`config.mk`:
```
export PLATFORM = ihp-sg13g2
export DESIGN_NAME = instr_fetch_ctrl
export DESIGN_NICKNAME = d
export VERILOG_FILES = /design/src/rtl/mips_defs.sv /design/src/rtl/instr_branch_decode.sv /design/src/rtl/instr_fetch_ctrl.sv
export SDC_FILE = /design/constraint.sdc
export NUM_CORES = 1
export LEC_CHECK = 0
export ABC_CLOCK_PERIOD_IN_PS = 3600
export BUFFER_PORTS_ARGS = -buffer_cell sg13g2_buf_2
export CAP_MARGIN = 20
export CORE_MARGIN = 24
export CORE_UTILIZATION = 50
export DETAILED_ROUTE_END_ITERATION = 10
export PLACE_DENSITY = 0.87
export RECOVER_POWER = 50
export SKIP_LAST_GASP = 1
export SLEW_MARGIN = 20
export SYNTH_ARGS = -nofsm -noshare
export SYNTH_HDL_FRONTEND = slang
export SYNTH_SLANG_ARGS = --single-unit
```
`constraint.sdc`:
```
create_clock -name clk -period 3.6 [get_ports clk]
set_clock_uncertainty 0.2 [all_clocks]
set_input_delay 0.36 -clock clk [delete_from_list [all_inputs] [get_ports clk]]
set_output_delay 0.36 -clock clk [all_outputs]
set_load 0.02 [all_outputs]
```
`src/rtl/mips_defs.sv`:
```
// Shared MIPS encodings: opcodes, functs, PC source selects and fetch FSM states.
package mips_defs;

    localparam logic [5:0] OP_RTYPE = 6'b000000;
    localparam logic [5:0] OP_BEQ   = 6'b000100;
    localparam logic [5:0] OP_BNE   = 6'b000101;
    localparam logic [5:0] OP_J     = 6'b000010;
    localparam logic [5:0] OP_JAL   = 6'b000011;

    localparam logic [5:0] FN_JR    = 6'b001000;
    localparam logic [5:0] FN_JALR  = 6'b001001;

    localparam logic [1:0] PCSRC_BRANCH = 2'b00;
    localparam logic [1:0] PCSRC_JUMP   = 2'b01;
    localparam logic [1:0] PCSRC_JREG   = 2'b10;
    localparam logic [1:0] PCSRC_INC    = 2'b11;

    typedef enum logic [2:0] {
        ST_IDLE   = 3'd0,
        ST_REQ    = 3'd1,
        ST_WAIT   = 3'd2,
        ST_DECODE = 3'd3,
        ST_HOLD   = 3'd4,
        ST_ERROR  = 3'd5
    } fetch_state_e;

endpackage

```
`src/rtl/instr_branch_decode.sv`:
```
// Combinational control-flow decode of one instruction word.
module instr_branch_decode
    import mips_defs::*;
(
    input  logic [31:0] instr_i,
    output logic [1:0]  pc_src_o,
    output logic        branch_ne_o,
    output logic        link_o,
    output logic [31:0] b_address_o,
    output logic [25:0] j_address_o
);

    // Branch/jump class from opcode, with funct only consulted for R-type.
    always_comb begin
        pc_src_o    = PCSRC_INC;
        branch_ne_o = 1'b0;
        link_o      = 1'b0;
        case (instr_i[31:26])
            OP_BEQ:   pc_src_o = PCSRC_BRANCH;
            OP_BNE: begin
                pc_src_o    = PCSRC_BRANCH;
                branch_ne_o = 1'b1;
            end
            OP_J:     pc_src_o = PCSRC_JUMP;
            OP_JAL: begin
                pc_src_o = PCSRC_JUMP;
                link_o   = 1'b1;
            end
            OP_RTYPE: begin
                if (instr_i[5:0] == FN_JR) begin
                    pc_src_o = PCSRC_JREG;
                end else if (instr_i[5:0] == FN_JALR) begin
                    pc_src_o = PCSRC_JREG;
                    link_o   = 1'b1;
                end
            end
            default: ;
        endcase
    end

    // Target fields are produced for every word; the PC picks via pc_src.
    assign b_address_o = {{16{instr_i[15]}}, instr_i[15:0]};
    assign j_address_o = instr_i[25:0];

endmodule

```
`src/rtl/instr_fetch_ctrl.sv`:
```
// Fetch controller: issues PC to instruction memory, waits with timeout,
// captures and decodes the word, and strobes the PC to advance.
module instr_fetch_ctrl
    import mips_defs::*;
#(
    parameter int TIMEOUT = 16,
    parameter int CNT_W   = 5
) (
    input  logic        clk,
    input  logic        rst,
    input  logic [31:0] pc_in,
    output logic        mem_req,
    output logic [31:0] mem_addr,
    input  logic        mem_ready,
    input  logic [31:0] mem_rdata,
    input  logic        stall,
    output logic [31:0] instr,
    output logic        instr_valid,
    output logic [1:0]  pc_src,
    output logic [31:0] b_address,
    output logic [25:0] j_address,
    output logic        branch_ne,
    output logic        link,
    output logic        pc_en,
    output logic        fetch_err
);

    localparam logic [CNT_W-1:0] CNT_LAST = CNT_W'(TIMEOUT - 1);

    fetch_state_e     state_q, state_d;
    logic [CNT_W-1:0] cnt_q;
    logic             mem_req_q, fetch_err_q;
    logic [31:0]      mem_addr_q, instr_q, b_address_q;
    logic [25:0]      j_address_q;
    logic [1:0]       pc_src_q;
    logic             branch_ne_q, link_q;

    logic [1:0]       dec_pc_src;
    logic             dec_branch_ne, dec_link;
    logic [31:0]      dec_b_address;
    logic [25:0]      dec_j_address;

    // Decode the word as it arrives so the decoded fields are already
    // registered during the DECODE cycle, together with pc_en.
    instr_branch_decode u_dec (
        .instr_i     (mem_rdata),
        .pc_src_o    (dec_pc_src),
        .branch_ne_o (dec_branch_ne),
        .link_o      (dec_link),
        .b_address_o (dec_b_address),
        .j_address_o (dec_j_address)
    );

    // State register.
    always_ff @(posedge clk or posedge rst) begin
        if (rst) state_q <= ST_IDLE;
        else     state_q <= state_d;
    end

    // Next-state logic; ready wins over the timeout on the last wait cycle.
    always_comb begin
        state_d = state_q;
        case (state_q)
            ST_IDLE:   state_d = ST_REQ;
            ST_REQ:    state_d = ST_WAIT;
            ST_WAIT: begin
                if (mem_ready)             state_d = ST_DECODE;
                else if (cnt_q == CNT_LAST) state_d = ST_ERROR;
            end
            ST_DECODE: state_d = stall ? ST_HOLD : ST_REQ;
            ST_HOLD:   if (!stall) state_d = ST_REQ;
            ST_ERROR:  state_d = ST_ERROR;
            default:   state_d = ST_IDLE;
        endcase
    end

    // Request, capture, decode and timeout registers.
    always_ff @(posedge clk or posedge rst) begin
        if (rst) begin
            mem_req_q   <= 1'b0;
            mem_addr_q  <= '0;
            cnt_q       <= '0;
            instr_q     <= '0;
            pc_src_q    <= PCSRC_INC;
            b_address_q <= '0;
            j_address_q <= '0;
            branch_ne_q <= 1'b0;
            link_q      <= 1'b0;
            fetch_err_q <= 1'b0;
        end else begin
            case (state_q)
                ST_REQ: begin
                    mem_addr_q <= pc_in;
                    mem_req_q  <= 1'b1;
                    cnt_q      <= '0;
                end
                ST_WAIT: begin
                    if (mem_ready) begin
                        instr_q     <= mem_rdata;
                        mem_req_q   <= 1'b0;
                        pc_src_q    <= dec_pc_src;
                        b_address_q <= dec_b_address;
                        j_address_q <= dec_j_address;
                        branch_ne_q <= dec_branch_ne;
                        link_q      <= dec_link;
                    end else if (cnt_q == CNT_LAST) begin
                        fetch_err_q <= 1'b1;
                        mem_req_q   <= 1'b0;
                    end else begin
                        cnt_q <= cnt_q + CNT_W'(1);
                    end
                end
                default: ;
            endcase
        end
    end

    assign mem_req     = mem_req_q;
    assign mem_addr    = mem_addr_q;
    assign instr       = instr_q;
    assign instr_valid = (state_q == ST_DECODE);
    assign pc_en       = (state_q == ST_DECODE);
    assign pc_src      = pc_src_q;
    assign b_address   = b_address_q;
    assign j_address   = j_address_q;
    assign branch_ne   = branch_ne_q;
    assign link        = link_q;
    assign fetch_err   = fetch_err_q;

endmodule
```
# Yosys cells after proc, flatten, opt, wreduce, memory -nomap -nowiden
# Cells that the tools add are included.
# totals
reg_bits,120
latch_bits,0
mem_bits_rw,0
rom_bits,0
input_bits,68
out_inout_bits,130
elab_cells,57
mem_count,0
# op_classes
add_sub_neg,1
multipliers,0
div,0
n_lt_le_gt_ge,0
n_eq_ne,16
shifts,0
n_mux,18
bitwise,1
n_reduce_logical,10
# ops
cell,n
3-bit one-hot mux with 6 select lines,1
"6-bit by 2-bit == test with 1-bit output, second input constant",2
"6-bit by 3-bit == test with 1-bit output, second input constant",2
"6-bit by 4-bit == test with 1-bit output, second input constant",2
3-bit 2-to-1 mux,4
5-bit 2-to-1 mux,2
5-bit one-hot mux with 2 select lines,1
"3-bit by 2-bit == test with 1-bit output, second input constant",2
"3-bit == test, second input constant",2
6-bit zero test,1
1-bit 2-to-1 mux,6
"2-bit != test, second input constant",3
2-bit one-hot mux with 3 select lines,1
2-bit AND reduction,3
3-bit AND reduction,2
"5-bit by 1-bit adder with 5-bit output, second input constant",1
"5-bit by 4-bit == test with 1-bit output, second input constant",1
1-bit one-hot mux with 2 select lines,2
2-bit OR reduction,2
"3-bit by 1-bit == test with 1-bit output, second input constant",1
3-bit zero test,1
"3-bit != test, second input constant",1
2-bit 2-to-1 mux,1
2-bit nonzero test,1
1-bit inverter,1

# Logic depth before layout (Yosys ltp)
# Gate-level depths: netlist of the first run.
# logic_depth
depth_word,4
mapped_depth,7
mapped_depth_nobuf,4

# Hierarchy
# A second synthesis of the first run with hierarchy kept.
# unflattened
hier_cells,408
hier_area_um2,10521.6
# modules_own_cells
mod,instances,cells_each,area_each_um2,seq_area_each_um2
instr_fetch_ctrl,1,336,9942.8,6662.5
instr_branch_decode,1,72,578.8,0.0

# Worst setup path before layout of the first run
# No wires, ideal clock.
# synth_timing
kind,reg2out
from,reg state_q[0]
to,out pc_en
arrival_ns,0.626
required_ns,3.040
setup_slack_ns,2.414
path_stages_with_launch,4
n_path_buf,1
cell_sequence,dfrbpq_1 -> nor2b_1 -> and2_1 -> buf_1
# synth_via
elab_chain_len,1
# synth_lines
item,line_no,source
"start, declared",instr_fetch_ctrl.sv:30,"fetch_state_e state_q, state_d;"
"start signal, assigned",instr_fetch_ctrl.sv:57,else state_q <= state_d;
3-bit by 2-bit == test with 1-bit output,-,
"end, declared",instr_fetch_ctrl.sv:24,"output logic pc_en,"
# Every way passes these cells.

==> impl_metrics.tcl, run 1 <==
set metrics [dict create \
    finalSetupTns_ns 0 \
    dieArea_sq_um 25700 \
    crit_arrival_ns 1.07 \
    synth_comb_area_leader "multiplexers" \
    crit_chain "buf_1 > buf_1 > buf_2" \
    grt.overflow.total 0 \
    metal3_length_um 6221 \
    final_max_slew_viol_count 0 \
    max_stage_delay_ns 0.24 \
    fin_crit_sh_pct 45.29 \
    placement.io_buffers 197 \
    path_buf_inv 3 \
    setup_viol_count_final 0 \
    worst_path_most_repeated_cell "buf_1" \
    synth-compound-area-share_pct 2.875 \
    synth-seq-cells 78 \
    first_pass_iters 5 \
    synth_mux_area_share_pct 18.12 \
    rsz0062_at_grt "false" \
    dp_slack_ns 1.922 \
    relSlewSlack_pct 86.10 \
    cts_inserted_buffers 17 \
    syn_nets 360 \
    synthCells 292 \
    drive_gt1_share_pct 30.95 \
    reg2reg_slack_ns 2.00 \
    layout_common_cells "buf_2 (129), buf_1 (92), dfrbpq_1 (78)" \
    metal2_length_um 9335 \
    post-route-min-period_ns 1.631 \
    hp-start "mem_rdata[20]" \
    place_congestion 0.6324 \
    pin_count 198 \
    final_common_cell "buf_2" \
    drc 0 \
    fmax_mhz 613.3 \
    antenna_found_initial 0 \
    end_kind "output port" \
    leakagePower_nw 322.1 \
    die_y_um 160.3 \
    cts-hold-fix-buffers 0 \
    ant_nets 0 \
    postCtsSetupBuffers 0 \
    synth.area.top_cells "dfrbpq_1 (61%), mux2_1 (18%), buf_1 (6.8%)" \
    worst_slack_ns 1.969 \
    ctsRootBufferMaster "buf_4" \
    grt_max_degree 17 \
    hp-class "input port to flip-flop" \
    synth.yosys.warnings 1 \
    cts.sinks 78 \
    drv_fanout 1 \
    power_density_nw_per_um2 483.1 \
    nets 543 \
    hpwl_um 12910 \
    syn_to_final_growth_pct 28.70 \
    worstMarginPinSlew_ns 0.3486 \
    core_sq_um 12310 \
    antenna_cells 0 \
    cp.required_ns 3.04 \
    wl_per_cell_um 33.02 \
    hold_path_depth 2 \
    r2r_start "state_q[0]" \
    cts_buffer_depth 2 \
    cts_tree "built" \
    seq_area_frac_synth_pct 60.57 \
    avgSynthCellArea_sq_um 21.61 \
    synth_ff_type "dfrbpq_1" \
    worstSetupPathType "flip-flop to output port" \
    clk_pin_slew_ns 0.03 \
    status "finished with violations" \
    viasPerCell 5.459 \
    ir_drop_uv 4042 \
    r2r_end "instr[11]" \
    r2r_cells 5 \
    cts.htree.levels 4 \
    grt_usage_pct 7.963 \
    highest_layer "Metal4" \
    vias 2593 \
    first_global_vias 2719 \
    fp.dieW_um 160.3 \
    ctsResizeCount 0 \
    start_kind "flip-flop" \
    hold_viol_final 0 \
    wl_metal4_um 128 \
    clk_latency_ns 0.33 \
    drt_iter0_markers 210 \
    start_util_pct 51.24 \
    crit_family "buffers and inverters" \
    synth_xor_area_share_pct 0.2301 \
    syn_area_sq_um 6309 \
    synth.distinct_cells 28 \
    num_tap_cells 0 \
    critical_path.max_fanout 8 \
    synth_top_cell_by_area "dfrbpq_1" \
    row_count 29 \
    slowest_stage "dfrbpq_1" \
    synth-simple-area-share_pct 7.593 \
    yosys.area.top_type_share_pct 60.57 \
    violations "fanout limit" \
    drv_cap 0 \
    place_inst 444 \
    fin_cells 475 \
    routed_wl_um 15680 \
    hold_path_end "instr[20]" \
    grt_pass1_wl_um 22080 \
]
[power by group]
part           switching [mW]  total, mW  internal, mW
clock network           0.216      0.552         0.336
logic                   0.845       1.47         0.626
registers               0.175       1.90          1.72
[sequential cells by signal, indices dropped and copies added (netlist names)]
| signal | cells |
|---|---|
| instr | 32 |
| state_q | 3 |
| mem_addr | 32 |
| link | 1 |
| fetch_err | 1 |
| pc_src | 2 |
| cnt_q | 5 |
| branch_ne | 1 |
| mem_req | 1 |
[cells in the mapped netlist, types with 3 or more instances]
cell	count
buf_4	6
mux2_1	63
nor3_1	6
nor2_1	6
dfrbpq_1	78
nand2_1	14
nand4_1	4
buf_8	4
buf_1	59
inv_1	11
o21ai_1	11
nor2b_1	6
and2_1	3
[worst max path at each step]
stage,slack [ns],depth (start not counted),end,start
after floorplan,1.48,1,branch_ne,rst
after global placement,1.97,5,instr[13],mem_ready
after detailed placement,1.92,5,cnt_q[2],rst
after CTS,1.99,3,b_address[31],instr[15]
after global routing,1.88,3,b_address[29],instr[15]
final,1.97,3,b_address[30],instr[15]
[routing by layer]
layer	GRT usage [%]	vias up
Metal1	-	1357
Metal2	21.55	1207
Metal3	11.47	29
Metal4	0	0
Metal5	0	-
[final cells by class]
cell class,instances,area [sq um]
timing repair buffer,233,2034
clock buffer,17,391.9
clock inverter,2,10.89
fill,599,4193
sequential,78,3821
inverter,11,59.88
multi-input combinational,134,1802
[cell families (layout without fill, tap and decap cells)]
family / Yosys count / in the layout
buffers and inverters: 80 / 263
and+or+nand+nor: 52 / 52
AOI/OAI and AO/OA: 18 / 18
muxes: 63 / 63
xor gates and xnor gates: 1 / 1
DFF: 78 / 78
[through the flow]
step / area (sq um) / util (%) / power (mW) / hold slack [ns]
after floorplan: 6309 / - / 2.902 / 0.06228
after global placement: 7660 / 62.22 / 3.424 / 0.07374
after detailed placement: 7660 / 62.22 / 3.464 / 0.07705
after CTS: 8063 / 65.49 / 4.026 / 0.003796
after global routing: 8119 / 65.94 / 4.113 / 0.00004619
final: 8119 / 65.94 / 3.922 / 0.02188
Power figures use the tool's default switching activity.
==> run 2: changes to the inputs <==
- ABC_CLOCK_PERIOD_IN_PS: 3600 -> 1400
- CORE_UTILIZATION: 50 -> 42
- PLACE_DENSITY: 0.87 -> 0.78
- clock period: 3.6 -> 1.4 ns (I/O delays scaled with it)
==> run 2 against run 1 <==
  * The run ends with hold timing, fanout limit unresolved
  * Sequential power rose to 2.6 times the previous value
  * Die area rose by 13%
  * Design area rose by 13%
  * Worst hold slack got worse by 0.085 ns
  * Count of clock-buffer cells in the layout did not move
  * Utilization fell by 1.7 points
  * Largest cell class unchanged
  * Highest routed layer unchanged
==> impl_metrics.tcl, run 2 (synthesized netlist as in run 1, its figures left out) <==
set metrics [dict create \
    status "finished with violations" \
    violations "hold timing, fanout limit" \
    clk_latency_ns 0.33 \
    ir_drop_uv 18040 \
    finalSetupTns_ns 0 \
    cts.htree.levels 4 \
    final_max_slew_viol_count 0 \
    drv_fanout 1 \
    placement.io_buffers 197 \
    cp.required_ns 1.06 \
    fin_cells 545 \
    row_count 31 \
    place_inst 453 \
    crit_chain "buf_2 > buf_2 > buf_2" \
    r2r_cells 5 \
    first_global_vias 3008 \
    dp_slack_ns 0.1203 \
    cts_tree "built" \
    crit_arrival_ns 1.00 \
    crit_family "buffers and inverters" \
    grt_pass1_wl_um 25000 \
    hold_path_depth 5 \
    cts.sinks 78 \
    drive_gt1_share_pct 26.79 \
    start_util_pct 43.98 \
    drv_cap 0 \
    antenna_cells 0 \
    holdWs_ns -0.06319 \
    ant_nets 0 \
    grt_max_degree 17 \
    routed_wl_um 17890 \
    drt_iter0_markers 166 \
    power_density_nw_per_um2 1117 \
    vias 2909 \
    post-route-min-period_ns 1.339 \
    drc 0 \
    wl_per_cell_um 32.83 \
    setup_viol_count_final 0 \
    relSlewSlack_pct 90.76 \
    worstMarginPinSlew_ns 0.2318 \
    leakagePower_nw 404.2 \
    final_common_cell "buf_2" \
    end_kind "output port" \
    worstSetupPathType "flip-flop to output port" \
    cts_buffer_depth 2 \
    hold_viol_final 1 \
    clk_pin_slew_ns 0.03 \
    core_sq_um 14340 \
    critical_path.max_fanout 8 \
    fmax_mhz 746.7 \
    worst_path_most_repeated_cell "buf_2" \
    hp-class "input port to flip-flop" \
    slowest_stage "dfrbpq_1" \
    hpwl_um 13080 \
    layout_common_cells "buf_2 (123), buf_1 (105), dfrbpq_1 (78)" \
    fp.dieW_um 170.6 \
    fin_crit_sh_pct 95.66 \
    cts_inserted_buffers 17 \
    worst_slack_ns 0.06078 \
    antenna_found_initial 0 \
    dieArea_sq_um 29090 \
    viasPerCell 5.338 \
    ctsRootBufferMaster "buf_4" \
    max_stage_delay_ns 0.25 \
    grt.overflow.total 0 \
    pin_count 198 \
    place_congestion 0.6481 \
    die_y_um 170.6 \
    worst-path-stages 3 \
    start_kind "flip-flop" \
    num_tap_cells 0 \
    nets 613 \
    syn_to_final_growth_pct 45.99 \
    path_buf_inv 3 \
    first_pass_iters 4 \
    grt_usage_pct 8.038 \
]
## run 2: repair_timing
| item | CTS | global route |
|---|---|---|
| setup buffers | 0 | 0 |
| hold endpoints to repair | 84 | 1 |
| resized for setup | 0 | 2 |
| hold buffers | 72 | 2 |
| endpoints found under the setup margin | 0 | 9 |
## run 2: worst paths after layout
kind | from | to | slack (ns)
setup / recovery | instr[15] | b_address[28] | 0.06
hold / removal | mem_rdata[5] | link | -0.06
setup reg to reg | state_q[2] | mem_addr[12] | 0.10
hold reg to reg | pc_src[1] | pc_src[1] | 0.09
max in group asynchronous | rst | instr[28] | 0.18
min in group asynchronous | rst | mem_addr[28] | 0.28
## run 2: final cells by class
| class | count | area [sq um] |
|---|---|---|
| clock inverter | 2 | 10.89 |
| inverter | 11 | 59.88 |
| sequential | 78 | 3821 |
| timing repair buffer | 303 | 3108 |
| fill | 695 | 5133 |
| multi-input combinational | 134 | 1818 |
| clock buffer | 17 | 391.9 |
## run 2: metal layers
metal | vias to the layer above | wire (um) | track usage, %
Metal1 | 1507 | - | -
Metal2 | 1343 | 10380 | 22.02
Metal3 | 59 | 7226 | 11.32
Metal4 | 0 | 291 | 0
Metal5 | - | 0 | 0
## run 2: worst register-to-register path, stage by stage, from the launching register on
cell	delay, ns
dfrbpq_1	0.27
nor2b_1	0.10
nand2b_1	0.06
buf_4	0.11
buf_1	0.21
mux2_1	0.22
## run 2: metrics by stage
stage                     area (sq um)  total power, mW  util (%)  hold WS, ns
final                             9210            10.29     64.21     -0.06319
after global routing              9210            10.77     64.21     -0.04328
after CTS                         9359            10.52     65.25      0.08823
after detailed placement          7780            8.947     54.24      0.07823
after global placement            7780            8.830     54.24      0.07533
after floorplan                   6310            7.454         -      0.04950
## run 2: where the power goes
part,switching (mW),internal [mW]
Combinational,2.25,1.73
Clock,0.564,0.864
Sequential,0.458,4.43
Total,3.27,7.02
==> run 3: changes to the inputs <==
- CORE_ASPECT_RATIO: default -> 0.5
==> run 3 against run 2 <==
  * The run ends with fanout limit unresolved
  * Via count increased by 5.8%
  * First-iteration DRC count increased by 43%
  * Clock power grew 71%
  * Register-to-register slack is essentially flat
  * Critical path depth increased by 3
  * Utilization grew 1.2 points
  * Final cell count is 1.1% lower
  * Count of clock-buffer cells in the layout unchanged
  * Critical endpoint is now pc_src[0]
  * Largest cell class unchanged
  * Largest power group unchanged
==> impl_metrics.tcl, run 3 (synthesized netlist as in run 1, its figures left out) <==
set metrics [dict create \
    status "finished with violations" \
    violations "fanout limit" \
    vias 3077 \
    holdWs_ns 0.08318 \
    ir_drop_uv 18330 \
    first_pass_iters 4 \
    viasPerCell 5.709 \
    finalSetupTns_ns 0 \
    utilization_pct 65.45 \
    pin_count 198 \
    switchingPower_mw 3.435 \
    grt_max_degree 17 \
    nets 607 \
    relSlewSlack_pct 86.80 \
    num_tap_cells 0 \
    drv_cap 0 \
    hp-class "flip-flop to flip-flop" \
    combPwrFrac_pct 34.5 \
    total_power_mw 11.22 \
    hold_viol_final 0 \
    first_global_vias 3110 \
    fp.dieW_um 221.3 \
    startpoint "mem_rdata[29]" \
    placement.io_buffers 197 \
    critical_path.max_fanout 4 \
    post-route-min-period_ns 1.325 \
    final_max_slew_viol_count 0 \
    drv_fanout 1 \
    p_int_mw 7.784 \
    layout_common_cells "buf_1 (128), buf_2 (98), dfrbpq_1 (78)" \
    clk_pin_slew_ns 0.03 \
    ctsRootBufferMaster "buf_8" \
    power_density_nw_per_um2 1190 \
    hpwl_um 13090 \
    cts.htree.levels 4 \
    dieArea_sq_um 29800 \
    wl_per_cell_um 34.71 \
    fmax_mhz 754.9 \
    clk_latency_ns 0.29 \
    fin_cells 539 \
    cts_tree "built" \
    cp.required_ns 1.36 \
    leakagePower_nw 405.9 \
    cts.sinks 78 \
    worstMarginPinSlew_ns 0.3309 \
    drive_gt1_share_pct 22.63 \
    r2r_start "state_q[0]" \
    rsz0062_at_grt "true" \
    grt_pass1_wl_um 26120 \
    hp-start "fetch_err" \
    end_kind "flip-flop" \
    setup_viol_count_final 0 \
    antenna_found_initial 0 \
    antenna_cells 0 \
    p_sw_share_pct 30.62 \
    cts_inserted_buffers 17 \
    start_kind "input port" \
    seqPwrFrac_pct 43.7 \
    place_inst 451 \
    grt_usage_pct 8.184 \
    syn_to_final_growth_pct 49.50 \
    start_util_pct 43.78 \
    grt.overflow.total 0 \
    die_y_um 134.7 \
    clkPwrFrac_pct 21.8 \
    drt_iter0_markers 237 \
    final_common_cell "buf_1" \
    cts_buffer_depth 2 \
    row_count 22 \
    drc 0 \
    fin_crit_sh_pct 94.63 \
    worstSetupPathType "input port to flip-flop" \
    routed_wl_um 18710 \
    place_congestion 0.5465 \
    core_sq_um 14410 \
    crit_arrival_ns 1.28 \
    ant_nets 0 \
]
[run 3: changes by cell type in the layout (fill, tap and decap cells not counted), sizes merged]
cell         before  now
buf             247  246
dlygate4sd3      73   68
[run 3: layout make-up]
type / count / area [sq um]
Multi-Input combinational cell: 134 / 1818
Timing Repair Buffer: 297 / 2972
Fill cell: 667 / 4979
Inverter: 11 / 59.88
Clock buffer: 17 / 749.3
Sequential cell: 78 / 3821
Clock inverter: 2 / 10.89
[run 3: path summary, 6_finish.rpt]
check	end	slack [ns]	depth (start not counted)
setup / recovery	pc_src[0]	0.08	6
hold / removal	fetch_err	0.08	1
setup reg to reg	instr[21]	0.09	5
hold reg to reg	fetch_err	0.08	1
max in group asynchronous	mem_addr[0]	0.13	5
min in group asynchronous	instr[3]	0.41	3
[run 3: worst max-delay path, cell delays in order]
cell           delay, ns
dlygate4sd3_1       0.37
buf_2               0.09
nor3_1              0.28
nand4_1             0.15
buf_2               0.13
o21ai_1             0.11
[run 3: layer usage]
layer	wire (um)	global-route usage [%]	up-vias	share of wire (%)
Metal2	11730	24.89	1490	63
Metal3	6054	9.345	102	32
Metal4	929	0.5454	0	5.0
Metal1	-	-	1485	-
Metal5	0	0	-	0
[run 3: power groups by stage]
stage,clock [mW],combinational (mW),sequential [mW]
2_1_floorplan,0,2.11,5.35
3_3_place_gp,0,3.97,4.89
3_5_place_dp,0,4.01,4.92
4_1_cts,2.45,4.15,4.91
5_1_grt,2.56,4.13,5.01
6_report,2.44,3.87,4.91
[run 3: metrics by stage]
step	worst slack [ns]	cell area (sq um)
6_report	0.07524	9431
5_1_grt	0.001983	9431
4_1_cts	0.1028	9638
3_5_place_dp	0.1112	7767
3_3_place_gp	0.1477	7767
2_1_floorplan	0.1736	6310
[run 3: what timing repair did]
| action | in CTS | in global routing |
|---|---|---|
| endpoints found under the hold margin | 79 | 0 |
| hold buffers | 68 | 0 |
| setup buffers | 0 | 1 |
| resized for setup | 0 | 2 |
| setup endpoints to repair | 0 | 6 |
